==> src/rtl/regwrite_sequencer_pkg.sv <==
// Shared definitions for the writeback sequencer: RegData mux codes, FSM state
// encoding and the request-source routing rule.
package regwrite_sequencer_pkg;

  typedef enum logic [2:0] {
    ST_INIT,
    ST_IDLE,
    ST_WAIT_MEM,
    ST_WAIT_MD,
    ST_WAIT_SHIFT,
    ST_WRITE,
    ST_ERR
  } state_t;

  localparam logic [3:0] SEL_227   = 4'd0;
  localparam logic [3:0] SEL_MEM   = 4'd1;
  localparam logic [3:0] SEL_ALU   = 4'd2;
  localparam logic [3:0] SEL_HI    = 4'd3;
  localparam logic [3:0] SEL_LO    = 4'd4;
  localparam logic [3:0] SEL_SHIFT = 4'd5;
  localparam logic [3:0] SEL_HALF  = 4'd6;
  localparam logic [3:0] SEL_BYTE  = 4'd7;
  localparam logic [3:0] SEL_IMM   = 4'd8;

  localparam int CNT_W = 8;

  // Code 0 belongs to the INIT write only, so a request carrying it is an error.
  function automatic state_t route_src(input logic [3:0] src);
    case (src)
      SEL_ALU, SEL_IMM:            route_src = ST_WRITE;
      SEL_MEM, SEL_HALF, SEL_BYTE: route_src = ST_WAIT_MEM;
      SEL_HI, SEL_LO:              route_src = ST_WAIT_MD;
      SEL_SHIFT:                   route_src = ST_WAIT_SHIFT;
      default:                     route_src = ST_ERR;
    endcase
  endfunction

endpackage

==> src/rtl/regwrite_sequencer_wb_wait_counter.sv <==
// Loadable down-counter with zero flag; serves as the memory-latency count
// and as the watchdog for the HI/LO and shifter waits.
module regwrite_sequencer_wb_wait_counter #(
  parameter int WIDTH = 8
) (
  input  logic             clk,
  input  logic             reset,
  input  logic             load,
  input  logic             dec,
  input  logic [WIDTH-1:0] load_value,
  output logic             zero
);

  logic [WIDTH-1:0] count_reg;

  always_ff @(posedge clk) begin
    if (reset) begin
      count_reg <= '0;
    end else if (load) begin
      count_reg <= load_value;
    end else if (dec && (count_reg != '0)) begin
      count_reg <= count_reg - 1'b1;
    end
  end

  assign zero = (count_reg == '0);

endmodule

==> src/rtl/regwrite_sequencer.sv <==
// Register-file writeback sequencer: accepts one request at a time, waits for
// its source to become valid, then issues a single-cycle write (or an error).
module regwrite_sequencer
  import regwrite_sequencer_pkg::*;
#(
  parameter int MEM_LAT = 2,
  parameter int TIMEOUT = 64,
  parameter int SP_REG  = 29
) (
  input  logic       clk,
  input  logic       reset,
  input  logic       req_valid,
  output logic       req_ready,
  input  logic [3:0] req_src,
  input  logic [4:0] req_rd,
  input  logic       md_busy,
  input  logic       shift_done,
  output logic [3:0] regdata_sel,
  output logic [4:0] write_reg,
  output logic       reg_write,
  output logic       wb_done,
  output logic       wb_err
);

  localparam logic [CNT_W-1:0] MEM_LOAD  = CNT_W'(MEM_LAT - 1);
  localparam logic [CNT_W-1:0] WDOG_LOAD = CNT_W'(TIMEOUT - 1);
  localparam logic [4:0]       SP_ADDR   = 5'(SP_REG);

  state_t           state_reg, state_next;
  logic [4:0]       rd_reg, rd_next;
  logic             req_ready_reg, req_ready_next;
  logic             reg_write_reg, reg_write_next;
  logic             wb_done_reg, wb_done_next;
  logic             wb_err_reg, wb_err_next;
  logic [3:0]       regdata_sel_reg, regdata_sel_next;
  logic [4:0]       write_reg_reg, write_reg_next;
  logic             transfer;
  logic             cnt_load, cnt_dec, cnt_zero;
  logic [CNT_W-1:0] cnt_value;

  // req_ready is registered and only ever set on entry to IDLE.
  assign transfer = req_valid & req_ready_reg;
  assign rd_next  = transfer ? req_rd : rd_reg;

  regwrite_sequencer_wb_wait_counter #(
    .WIDTH(CNT_W)
  ) u_wait_counter (
    .clk       (clk),
    .reset     (reset),
    .load      (cnt_load),
    .dec       (cnt_dec),
    .load_value(cnt_value),
    .zero      (cnt_zero)
  );

  always_ff @(posedge clk) begin
    if (reset) begin
      state_reg       <= ST_INIT;
      rd_reg          <= '0;
      req_ready_reg   <= 1'b0;
      reg_write_reg   <= 1'b0;
      wb_done_reg     <= 1'b0;
      wb_err_reg      <= 1'b0;
      regdata_sel_reg <= '0;
      write_reg_reg   <= '0;
    end else begin
      state_reg       <= state_next;
      rd_reg          <= rd_next;
      req_ready_reg   <= req_ready_next;
      reg_write_reg   <= reg_write_next;
      wb_done_reg     <= wb_done_next;
      wb_err_reg      <= wb_err_next;
      regdata_sel_reg <= regdata_sel_next;
      write_reg_reg   <= write_reg_next;
    end
  end

  // Watchdog waits: the awaited condition is tested before the expiry, so it wins a tie.
  always_comb begin
    state_next = state_reg;
    cnt_load   = 1'b0;
    cnt_dec    = 1'b0;
    cnt_value  = '0;
    case (state_reg)
      ST_INIT: state_next = ST_IDLE;
      ST_IDLE: begin
        if (transfer) begin
          state_next = route_src(req_src);
          cnt_load   = 1'b1;
          cnt_value  = (state_next == ST_WAIT_MEM) ? MEM_LOAD : WDOG_LOAD;
        end
      end
      ST_WAIT_MEM: begin
        if (cnt_zero) state_next = ST_WRITE;
        else          cnt_dec    = 1'b1;
      end
      ST_WAIT_MD: begin
        if (!md_busy)      state_next = ST_WRITE;
        else if (cnt_zero) state_next = ST_ERR;
        else               cnt_dec    = 1'b1;
      end
      ST_WAIT_SHIFT: begin
        if (shift_done)    state_next = ST_WRITE;
        else if (cnt_zero) state_next = ST_ERR;
        else               cnt_dec    = 1'b1;
      end
      ST_WRITE: state_next = ST_IDLE;
      ST_ERR:   state_next = ST_IDLE;
      default:  state_next = ST_INIT;
    endcase
  end

  // Output registers are loaded with the values belonging to the state being entered.
  always_comb begin
    req_ready_next   = 1'b0;
    reg_write_next   = 1'b0;
    wb_done_next     = 1'b0;
    wb_err_next      = 1'b0;
    regdata_sel_next = regdata_sel_reg;
    write_reg_next   = write_reg_reg;
    if (state_reg == ST_INIT) begin
      reg_write_next   = 1'b1;
      regdata_sel_next = SEL_227;
      write_reg_next   = SP_ADDR;
    end else begin
      if (transfer) regdata_sel_next = req_src;
      case (state_next)
        ST_IDLE: req_ready_next = 1'b1;
        ST_WRITE: begin
          reg_write_next = (rd_next != 5'd0);
          wb_done_next   = 1'b1;
          write_reg_next = rd_next;
        end
        ST_ERR:  wb_err_next = 1'b1;
        default: ;
      endcase
    end
  end

  assign req_ready   = req_ready_reg;
  assign reg_write   = reg_write_reg;
  assign wb_done     = wb_done_reg;
  assign wb_err      = wb_err_reg;
  assign regdata_sel = regdata_sel_reg;
  assign write_reg   = write_reg_reg;

endmodule

==> config.mk <==
export PLATFORM = asap7
export DESIGN_NAME = regwrite_sequencer
export DESIGN_NICKNAME = d
export VERILOG_FILES = /design/src/rtl/regwrite_sequencer_pkg.sv /design/src/rtl/regwrite_sequencer_wb_wait_counter.sv /design/src/rtl/regwrite_sequencer.sv
export SDC_FILE = /design/constraint.sdc
export NUM_CORES = 1
export LEC_CHECK = 0
export ABC_AREA = 1
export BUFFER_PORTS_ARGS = -buffer_cell BUFx2_ASAP7_75t_R
export CORE_MARGIN = 3
export CORE_UTILIZATION = 30
export CORNER = TC
export DETAILED_ROUTE_END_ITERATION = 8
export HOLD_SLACK_MARGIN = 8.0
export PLACE_DENSITY_LB_ADDON = 0.25
export SLEW_MARGIN = 20
export SYNTH_ARGS = -nofsm -noshare
export SYNTH_HDL_FRONTEND = slang
export SYNTH_HIERARCHICAL = 1
export SYNTH_MINIMUM_KEEP_SIZE = 0
export SYNTH_SLANG_ARGS = --single-unit
==> constraint.sdc <==
# times in ps, capacitances in fF
create_clock -name clk -period 390 [get_ports clk]
set_input_delay 97.5 -clock clk [delete_from_list [all_inputs] [get_ports clk]]
set_output_delay 97.5 -clock clk [all_outputs]
set_load 2 [all_outputs]
# [Word level (Yosys, flattened, before mapping)]
# Memory sizes are Yosys's and may differ from the RTL's.
# Cells that the tools add are included.
[word_totals] regBits=29 romBits=48 input_bits=14 out_inout_bits=13 wordCells=59 n_memories=1
[classes] addsub=1 eq_ne=10 muxes=27 bitwise_logic=1 n_reduce_logical=9
[mem_list] memory="(no name shown)" depth=16 word_bits=3 rd=1 rd_clocked_by_memory_dff=0 wr=0 line="regwrite_sequencer_pkg.sv:29" rtl="case (src)"
[ops] cell="$mux W3" n=7
[ops] cell="$mux W6" n=3
[ops] cell="$mux W8" n=2
[ops] cell="$eq A3 B3 Y1 const B" n=5
[ops] cell="$mux W5" n=3
[ops] cell="$pmux W3 S5" n=1
[ops] cell="$mux W1" n=10
[ops] cell="$eq A3 B2 Y1 const B" n=3
[ops] cell="$logic_not A8 Y1" n=1
[ops] cell="$reduce_bool A8 Y1" n=1
[ops] cell="$sub A8 B1 Y8 const B" n=1
[ops] cell="$eq A3 B1 Y1 const B" n=2
[ops] cell="$reduce_bool A5 Y1" n=1
[ops] cell="$reduce_bool A2 Y1" n=2
[ops] cell="$logic_not A3 Y1" n=1
[ops] cell="$pmux W1 S3" n=1
[ops] cell="$reduce_or A3 Y1" n=1
[ops] cell="$reduce_or A2 Y1" n=1
[ops] cell="$and A1 B1 Y1" n=1
[ops] cell="$logic_and A1 B1 Y1" n=1

# [Logic depth before layout (Yosys ltp)]
# Gate-level depths: netlist of run 1.
[depth] ltp_word=8 depth_mapped=14 ltp_nobuf=14

# [Modules after synthesis]
# Netlist of run 1, hierarchy kept.
[modules_own_cells] module="regwrite_sequencer" instances=1 cells_each=167 area_each_um2=19.668 seq_area_each_um2=6.124
[modules_own_cells] module="regwrite_sequencer_wb_wait_counter" instances=1 cells_each=78 area_each_um2=9.156 seq_area_each_um2=2.333

# [Least setup slack after synthesis of run 1]
# No wires, ideal clock.
[synth_path] path_type="register -> register" from="register u_wait_counter.count_reg[1]" to="register write_reg_reg[0] (netlist: write_reg[0])" setup_ps=20.1 arrival_ps=329.4 required_ps=369.9 slack_ps=40.5 stages_incl_launch_ff=15 n_path_buf=0 period_less_slack_ps=349.5 path_cell_list="DFFHQNx1 NAND2x2 NOR2x2 NAND2x2 INVx1 INVx1 NAND2x1 AOI21x1 NOR2x1 NAND2x1 NOR2x2 NOR2x2 AOI21x1 AND2x2 NOR2x2"
[synth_via] elab_chain_len=6 elab_cells_between_ends=8 cone_classes="eq/ne (1); mux (5); reduce/logical (2)"
[synth_lines] item="from (decl)" line="regwrite_sequencer_wb_wait_counter.sv:14" rtl="logic [WIDTH-1:0] count_reg;"
[synth_lines] item="from (signal assigned)" line="regwrite_sequencer_wb_wait_counter.sv:20" rtl="count_reg <= load_value;"
[synth_lines] item="from (signal assigned)" line="regwrite_sequencer_wb_wait_counter.sv:22" rtl="count_reg <= count_reg - 1'b1;"
[synth_lines] item="$logic_not A8 Y1 *" line="regwrite_sequencer_wb_wait_counter.sv:26" rtl="assign zero = (count_reg == '0);"
[synth_lines] item="named net cnt_zero" line="regwrite_sequencer.sv:38" rtl="logic cnt_load, cnt_dec, cnt_zero;"
[synth_lines] item="$mux W3" line="regwrite_sequencer.sv:99, regwrite_sequencer.sv:104"
[synth_lines] item="$mux W3, on equally long branches" line="regwrite_sequencer.sv:98, regwrite_sequencer.sv:103"
[synth_lines] item="$pmux W3 S5 *" line="regwrite_sequencer.sv:84" rtl="case (state_reg)"
[synth_lines] item="$eq A3 B3 Y1 *" line="regwrite_sequencer.sv:127" rtl="case (state_next)"
[synth_lines] item="$reduce_bool A2 Y1 (no line) *"
[synth_lines] item="to (signal assigned)" line="regwrite_sequencer.sv:74" rtl="write_reg_reg <= write_reg_next;"
[synth_lines] item="to (decl)" line="regwrite_sequencer.sv:36" rtl="logic [4:0] write_reg_reg, write_reg_next;"
# Mark *: on every way through the listed nets, which the timed path passes. The rest lies on a longest branch.
# A chain may end at the register's enable or synchronous reset.

# [Worst setup path in the final report of run 1]
[layout_path] from="register u_wait_counter.count_reg[2]" to="register write_reg_reg[2] (netlist: write_reg[2])"
# The elaborated chain is that of the path after synthesis.

==> results of run 1 <==
[report_power, final]
part           leakage [nW]  internal, mW  switching [mW]
combinational          22.2        0.0240          0.0372
clock                 0.921        0.0330          0.0323
sequential             6.43        0.0947         0.00467
[stage by stage]
| step | instance area [sq um] | std cells | total power, mW |
|---|---|---|---|
| after floorplan | 28.9 | 246 | 0.156 |
| after global placement | 32.3 | 339 | 0.165 |
| after detailed placement | 32.3 | 339 | 0.165 |
| after CTS | 33.1 | 347 | 0.229 |
| after global routing | 33.1 | 347 | 0.234 |
| final | 33.1 | 347 | 0.226 |
[Yosys cell counts, types with 2 or more instances]
cell	number
INVx1	36
DFFHQNx1	29
NAND2x1	29
NOR2x1	29
AOI21x1	21
AO21x1	18
AND2x2	13
NOR2x2	10
OAI21x1	10
NAND2x2	7
OA21x2	7
AND3x1	5
INVx2	5
AOI22x1	2
BUFx2	2
BUFx3	2
BUFx6f	2
INVx3	2
NAND3x1	2
XOR2x2	2
[cells by family (layout without fill, tap and decap cells)]
| kind of cell | Yosys count | count (layout) | synth area share (%) |
|---|---|---|---|
| flops | 29 | 29 | 29.3 |
| other cells | 1 | 2 | 0.152 |
| compound gates | 58 | 58 | 21.5 |
| buf+inv | 51 | 82 | 10.3 |
| xor+xnor | 3 | 3 | 1.67 |
| simple gates | 103 | 103 | 37.0 |
[tightest hold or removal path, stage by stage (launching register included)]
cell      delay [ps]
DFFHQNx1          55
AO21x1            19
AOI21x1            9
[layer usage]
metal | vias to the layer above | track usage (%)
M1 | 816 | -
M2 | 953 | 5.21
M3 | 61 | 4.99
M4 | 21 | 2.18
M5 | 0 | 0.833
M6 | 0 | 0
M7 | - | 0
[worst max-delay path by stage]
stage | startpoint | endpoint | cells after the start
2_1_floorplan | u_wait_counter/count_reg[1] | write_reg[0] | 14
3_3_place_gp | u_wait_counter/count_reg[2] | write_reg[0] | 14
3_5_place_dp | u_wait_counter/count_reg[2] | write_reg[2] | 14
4_1_cts | u_wait_counter/count_reg[3] | write_reg[0] | 14
5_1_grt | u_wait_counter/count_reg[3] | write_reg[2] | 14
6_report | u_wait_counter/count_reg[2] | write_reg[2] | 14
[final cells by class]
type | instances | area (sq um) | area share [%]
Tap cell | 70 | 2.04 | 6.17
Timing Repair Buffer | 30 | 2.25 | 6.79
Multi-Input combinational cell | 164 | 17.4 | 52.4
Tie cell | 2 | 0.0875 | 0.264
Sequential cell | 29 | 8.46 | 25.6
Inverter | 44 | 2.10 | 6.35
Clock buffer | 8 | 0.802 | 2.42
[cell usage in the layout (no fill, tap or decap), types with 2 or more instances in the layout]
| cell type | n |
|---|---|
| OA21x2 | 7 |
| AOI21x1 | 21 |
| NOR2x2 | 10 |
| AND2x2 | 13 |
| BUFx3 | 4 |
| AND3x1 | 5 |
| OAI21x1 | 10 |
| NAND2x2 | 7 |
| NOR2x1 | 29 |
| AOI22x1 | 2 |
| NAND2x1 | 29 |
| AO21x1 | 18 |
| NAND3x1 | 2 |
| DFFHQNx1 | 29 |
| INVx3 | 2 |
| BUFx2 | 31 |
| BUFx4f | 2 |
| INVx2 | 5 |
| TIELOx1 | 2 |
| INVx1 | 36 |
| XOR2x2 | 2 |
==> out/metrics.cfg, run 1 <==
[synthesis]
yosysTopAreaCellShare_pct=29.3
synth_area_leaders=DFFHQNx1 (29%), NAND2x1 (8.8%), NOR2x1 (8.8%)
yosysWarnings=33
synth_seq_cells=29
ys_async_sr_fraction_pct=0
ys.flop_type=DFFHQNx1
syn_area_sq_um=28.8
netlist_instances=245
synth_cell_type_count=32
syn_area_per_cell_sq_um=0.118
yosys.area.top_type=DFFHQNx1
yosysSeqAreaShare_pct=29.3

[power]
ir_drop_mv=1.37
p_per_area_nw_per_um2=6820
p_leak_nw=29.5

[timing]
period_minus_slack_ps=355
holdWs_ps=65.8
setup_ws_ps=34.7
setup_tns_ps=0
max_freq_mhz=2810
fin_skew_ps=5.17
setup_violations=0
worst_pin_slew_ps=110
final_max_slew_viol_count=0
slew-limit-headroom_pct=65.8
period_share_pct=91.1
final_hold_viol_count=0
grt_setup_unrepaired=false

[cells_and_area]
areaGrowthSynthToFinish_pct=14.8
fillers=483
fin_util_pct=35.8
nets=290
drive_gt1_share_pct=32.9
antenna_cells=0
largest_register_ffs=8

[drt]
wire_per_inst_microns=1.51
dr_wl_m4_microns=63
drtAntennaViolNets=0
routed.top_layer=M5
drt-pass1-iter-count=2
drc_errors=0
routed_wl_microns=523
drt_iter0_markers=18
wl_m2_microns=200
dr_wl_m3_microns=241
viasPerCell=5.33
vias=1851

[min_path]
hold_class=reg -> reg
min_to=regdata_sel[3]
min_path_cells=2
min_from=regdata_sel[3]

[floorplan]
rows=35
fp.dieW_microns=15.8
start_util_pct=31.2
fp.dieH_microns=15.8
core-area_sq_um=92.4
dieArea_sq_um=250
pin_count=27

[global_routing]
track_usage_pct=2.69
grt_max_degree=12
grt_first_pass_wirelength_microns=859
grt_pass1_vias=1856
grt_overflow=0

[critical_path]
critPathBufInv=2
crit_chain=NAND2x1, NOR2x2, NAND2x2, INVx1, INVx1, NAND2x1, AOI21x1, NOR2x1, NAND2x1, NOR2x2, NOR2x2, AOI21x1, AND2x2, NOR2x2
endpoint_kind=flop
critPathKind=reg -> reg
arrival_ps=396
cp_max_fo=5
r2r_cells=14
crit_slowest_cell=DFFHQNx1
crit_family=simple AND/OR/NAND/NOR gates
cp.required_ps=430
critPathMaxStageDelay_ps=68
critPathMostFrequentCell=NOR2x2
timing.rr.end=write_reg[2]
cp-start-kind=flop
r2r-start=u_wait_counter/count_reg[2]
r2r_slack_ps=35

[clocking]
cts-resized-gates=0
cts_tree=built
cts_hold_buf=0
cts_num_sinks=29
clk_pin_slew_ps=31
numCtsBuffers=5
cts_max_path_buffers=2
clock_latency_ps=52
cts_setup_buffers=0
h-tree-depth=2
clockRootBuffer=BUFx2

[outcome]
status=completed

[job]
maxCapViolCount=0

[place]
place_hpwl_microns=433
post-place-ws_ps=34.1
numPortBuffers=26
routabilityCongestion=0.538

Power figures use the tool's default switching activity.
==> run 2: changes to the inputs <==
CORE_UTILIZATION = 55   (was 30)
GPL_TIMING_DRIVEN = 0   (was unset)
==> run 2 against run 1 <==
Core utilization is 32 points higher. Largest power group unchanged. Hold slack got worse by 6.7 ps. Combinational power up 7.5%. Clock power down 19%. First-iteration DRC count rose by 72%.
==> out/metrics.cfg, run 2 (synthesized netlist as in run 1, its figures left out) <==
[floorplan]
core-area_sq_um=48.5
pin_count=27
fp.dieW_microns=13.2
rows=25
start_util_pct=59.5
fp.dieH_microns=13.2
dieArea_sq_um=175

[drt]
drt-pass1-iter-count=3
vias=1895
viasPerCell=5.71
drt_iter0_markers=31
routed_wl_microns=500
drc_errors=0
wire_per_inst_microns=1.51
drtAntennaViolNets=0

[cells_and_area]
layout_common_cells=INVx1 (36), BUFx2 (34), NAND2x1 (29), NOR2x1 (29), DFFHQNx1 (27)
nets=295
antenna_cells=0
mostFrequentLayoutCell=INVx1
fillers=277
final_area_sq_um=33.1
seq_area_sq_um=8.49
areaGrowthSynthToFinish_pct=14.7
stdcell_count=332
largest_register_ffs=8
fin_util_pct=68.2
drive_gt1_share_pct=34.8
multiInputGateArea_sq_um=17.4

[critical_path]
cp.required_ps=430
critPathKind=reg -> reg
crit_slowest_cell=DFFHQNx2
critPathMostFrequentCell=NOR2x2
critPathMaxStageDelay_ps=80
critPathBufInv=2
cp-start-kind=flop
cp_max_fo=5
crit_chain=NAND2x2, NOR2x2, NAND2x2, INVx1, INVx1, NAND2x1, AOI21x1, NOR2x1, NAND2x1, NOR2x2, NOR2x2, AOI21x1, AND2x2, NOR2x2
arrival_ps=409
crit_family=simple AND/OR/NAND/NOR gates
endpoint_kind=flop

[power]
share_seq_of_total_power_pct=45.1
switching_share_pct=34.4
p_per_area_nw_per_um2=6560
p_leak_nw=30.7
switching_power_mw=0.0746
combPwrFrac_pct=30.3
ir_drop_mv=1.41
p_int_mw=0.142
power_frac_clock_pct=24.5

[clocking]
h-tree-depth=2
clockRootBuffer=BUFx2
cts_tree=built
numCtsBuffers=5
clock_latency_ps=51
cts_num_sinks=29
cts_hold_buf=0
cts_max_path_buffers=2
clk_pin_slew_ps=30

[global_routing]
grt_overflow=0
grt_max_degree=11
grt_pass1_vias=1887
track_usage_pct=3.60
grt_first_pass_wirelength_microns=836

[timing]
setup_violations=0
setup_tns_ps=0
fin_skew_ps=4.32
worst_pin_slew_ps=76.2
grt_setup_unrepaired=false
max_freq_mhz=2710
final_hold_viol_count=0
period_share_pct=94.6
slew-limit-headroom_pct=76.2
period_minus_slack_ps=369
final_max_slew_viol_count=0

[place]
placed_area_sq_um=32.2
place_hpwl_microns=415
routabilityCongestion=0.528
dp_cells=322
numPortBuffers=26

[outcome]
status=completed

[job]
maxCapViolCount=0

[min_path]
hold_class=in -> reg

## run 2: path summary, 6_finish.rpt
| path | end | start | slack, ps | cells past startpoint |
|---|---|---|---|---|
| setup / recovery | write_reg[2] | u_wait_counter/count_reg[1] | 21 | 14 |
| hold / removal | u_wait_counter/count_reg[0] | reset | 59 | 2 |
| setup reg to reg | write_reg[2] | u_wait_counter/count_reg[1] | 21 | 14 |
| hold reg to reg | u_wait_counter/count_reg[1] | u_wait_counter/count_reg[1] | 64 | 1 |
## run 2: timing repair
item,in CTS,in global routing
resized for setup,0,2
setup buffers,0,2
endpoints found under the setup margin,0,2
## run 2: cell type report
type,count,area share [%]
multi-input cells,164,52.5
flip-flops and latches,29,25.7
inverters,44,6.35
repair buffers,28,6.26
well taps,50,4.41
plain buffers,7,2.65
clock buffers,7,1.68
tie cells,2,0.265
clock inverters,1,0.221
## run 2: routing by layer
metal	routed length (microns)	global-route usage, %	part of all wire (%)	vias up
M1	-	-	-	826
M2	196	7.35	39	992
M3	229	6.68	46	57
M4	35	1.54	7.0	20
M5	37	2.01	7.4	0
M6	0	0	0	0
M7	0	0	0	-
## run 2: power by group through the flow
stage | registers [mW] | logic [mW] | clock network [mW]
after floorplan | 0.101 | 0.0551 | 0
after global placement | 0.102 | 0.0658 | 0
after detailed placement | 0.102 | 0.0663 | 0
after CTS | 0.0978 | 0.0665 | 0.0541
after global routing | 0.0981 | 0.0697 | 0.0565
final | 0.0979 | 0.0657 | 0.0532
## run 2: stage by stage
stage,setup WS (ps),total power [mW],hold slack (ps)
floorplan,40.5,0.156,64.2
global placement,17.7,0.167,66.0
detailed placement,16.1,0.168,66.4
CTS,15.7,0.218,59.0
global route,2.24,0.224,58.1
finish,20.9,0.217,59.1
==> run 3: changes to the inputs <==
clock period = 450 ps   (was 390 ps; I/O delays follow)
==> run 3 against run 2 <==
Die area unchanged. Total power down 13%. Largest cell class unchanged. Critical path type unchanged. Clock power down 14%. Final cell count down 0.60%. Cell area down 0.62%.
==> out/metrics.cfg, run 3 (synthesized netlist as in run 1, its figures left out) <==
[cells_and_area]
areaGrowthSynthToFinish_pct=14.0
multiInputGateArea_sq_um=17.4
fillers=276
mostFrequentLayoutCell=INVx1
layout_common_cells=INVx1 (36), BUFx2 (34), NAND2x1 (29), NOR2x1 (29), DFFHQNx1 (29)
drive_gt1_share_pct=33.6
nets=293
seq_area_sq_um=8.46
antenna_cells=0
largest_register_ffs=8

[drt]
vias=1912
dr_wl_m4_microns=37
routed_wl_microns=500
dr_wl_m3_microns=229
drt-pass1-iter-count=3
drc_errors=0
viasPerCell=5.79
wl_m2_microns=195
wire_per_inst_microns=1.52
drt_iter0_markers=28
routed.top_layer=M5
drtAntennaViolNets=0

[timing]
worst_pin_slew_ps=76.2
period_share_pct=83.3
period_minus_slack_ps=375
fin_skew_ps=4.37
slew-limit-headroom_pct=76.2
grt_setup_unrepaired=false
setup_ws_ps=75.3
max_freq_mhz=2670
setup_violations=0
final_max_slew_viol_count=0
final_hold_viol_count=0
setup_tns_ps=0

[floorplan]
pin_count=27
dieArea_sq_um=175
rows=25
fp.dieH_microns=13.2
core-area_sq_um=48.5
fp.dieW_microns=13.2
start_util_pct=59.5

[critical_path]
cp_max_fo=5
critPathKind=reg -> reg
crit_chain=NAND2x2, NOR2x2, NAND2x2, INVx1, INVx1, NAND2x1, AOI21x1, NOR2x1, NAND2x1, NOR2x2, NOR2x2, AOI21x1, AND2x2, NOR2x2
endpoint_kind=flop
r2r_slack_ps=75
arrival_ps=414
crit_slowest_cell=DFFHQNx1
critPathMaxStageDelay_ps=77
critPathMostFrequentCell=NOR2x2
cp.required_ps=490
cp-start-kind=flop

[job]
maxCapViolCount=0

[clocking]
cts-resized-gates=0
clockRootBuffer=BUFx2
cts_max_path_buffers=2
numCtsBuffers=5
cts_setup_buffers=0
clock_latency_ps=51
cts_tree=built
h-tree-depth=2
clk_pin_slew_ps=30
cts_hold_buf=0
cts_num_sinks=29

[place]
place_hpwl_microns=415
post-place-ws_ps=76.1
numPortBuffers=26
routabilityCongestion=0.528

[power]
power_mw=0.188
p_leak_nw=30.2
ir_drop_mv=1.22
p_per_area_nw_per_um2=5720

[global_routing]
grt_max_degree=11
grt_pass1_vias=1887
grt_overflow=0
track_usage_pct=3.60
grt_first_pass_wirelength_microns=836

[min_path]
hold_class=reg -> reg

[outcome]
status=completed

run 3: power breakdown:
| part | switching (mW) | internal [mW] |
|---|---|---|
| combinational | 0.0342 | 0.0227 |
| clock | 0.0276 | 0.0184 |
| sequential | 0.00273 | 0.0820 |
run 3: routing by layer:
| metal | up-vias | GRT usage, % |
|---|---|---|
| M6 | 0 | 0 |
| M4 | 20 | 1.54 |
| M2 | 1007 | 7.35 |
| M5 | 0 | 2.01 |
| M1 | 822 | - |
| M3 | 63 | 6.68 |
| M7 | - | 0 |
run 3: critical path: cells and delay by family (launching register included):
kind            cells  cell delay, ps
simple gates       10             206
flops               1              77
buf+inv             2              43
compound gates      2              35
run 3: final timing paths:
| kind | to | from | cells after the start |
|---|---|---|---|
| max | write_reg[2] | u_wait_counter/count_reg[0] | 14 |
| min | regdata_sel[3] | regdata_sel[3] | 2 |
| max reg2reg | write_reg[2] | u_wait_counter/count_reg[0] | 14 |
| min reg2reg | regdata_sel[3] | regdata_sel[3] | 2 |
run 3: metrics by stage:
stage	util (%)	area, sq um	hold WS, ps	instances
final	67.8	32.8	65.7	330
after floorplan	-	28.9	64.2	246
after global placement	66.5	32.2	66.0	322
after global routing	67.8	32.8	68.3	330
after CTS	67.8	32.8	66.0	330
after detailed placement	66.5	32.2	66.4	322
run 3: cell type report:
class	instances	area share, %
Inverter	44	6.39
Multi-Input combinational cell	164	52.8
Sequential cell	29	25.7
Buffer	7	2.66
Clock inverter	1	0.222
Clock buffer	7	1.69
Tie cell	2	0.266
Tap cell	50	4.44
Timing Repair Buffer	26	5.77
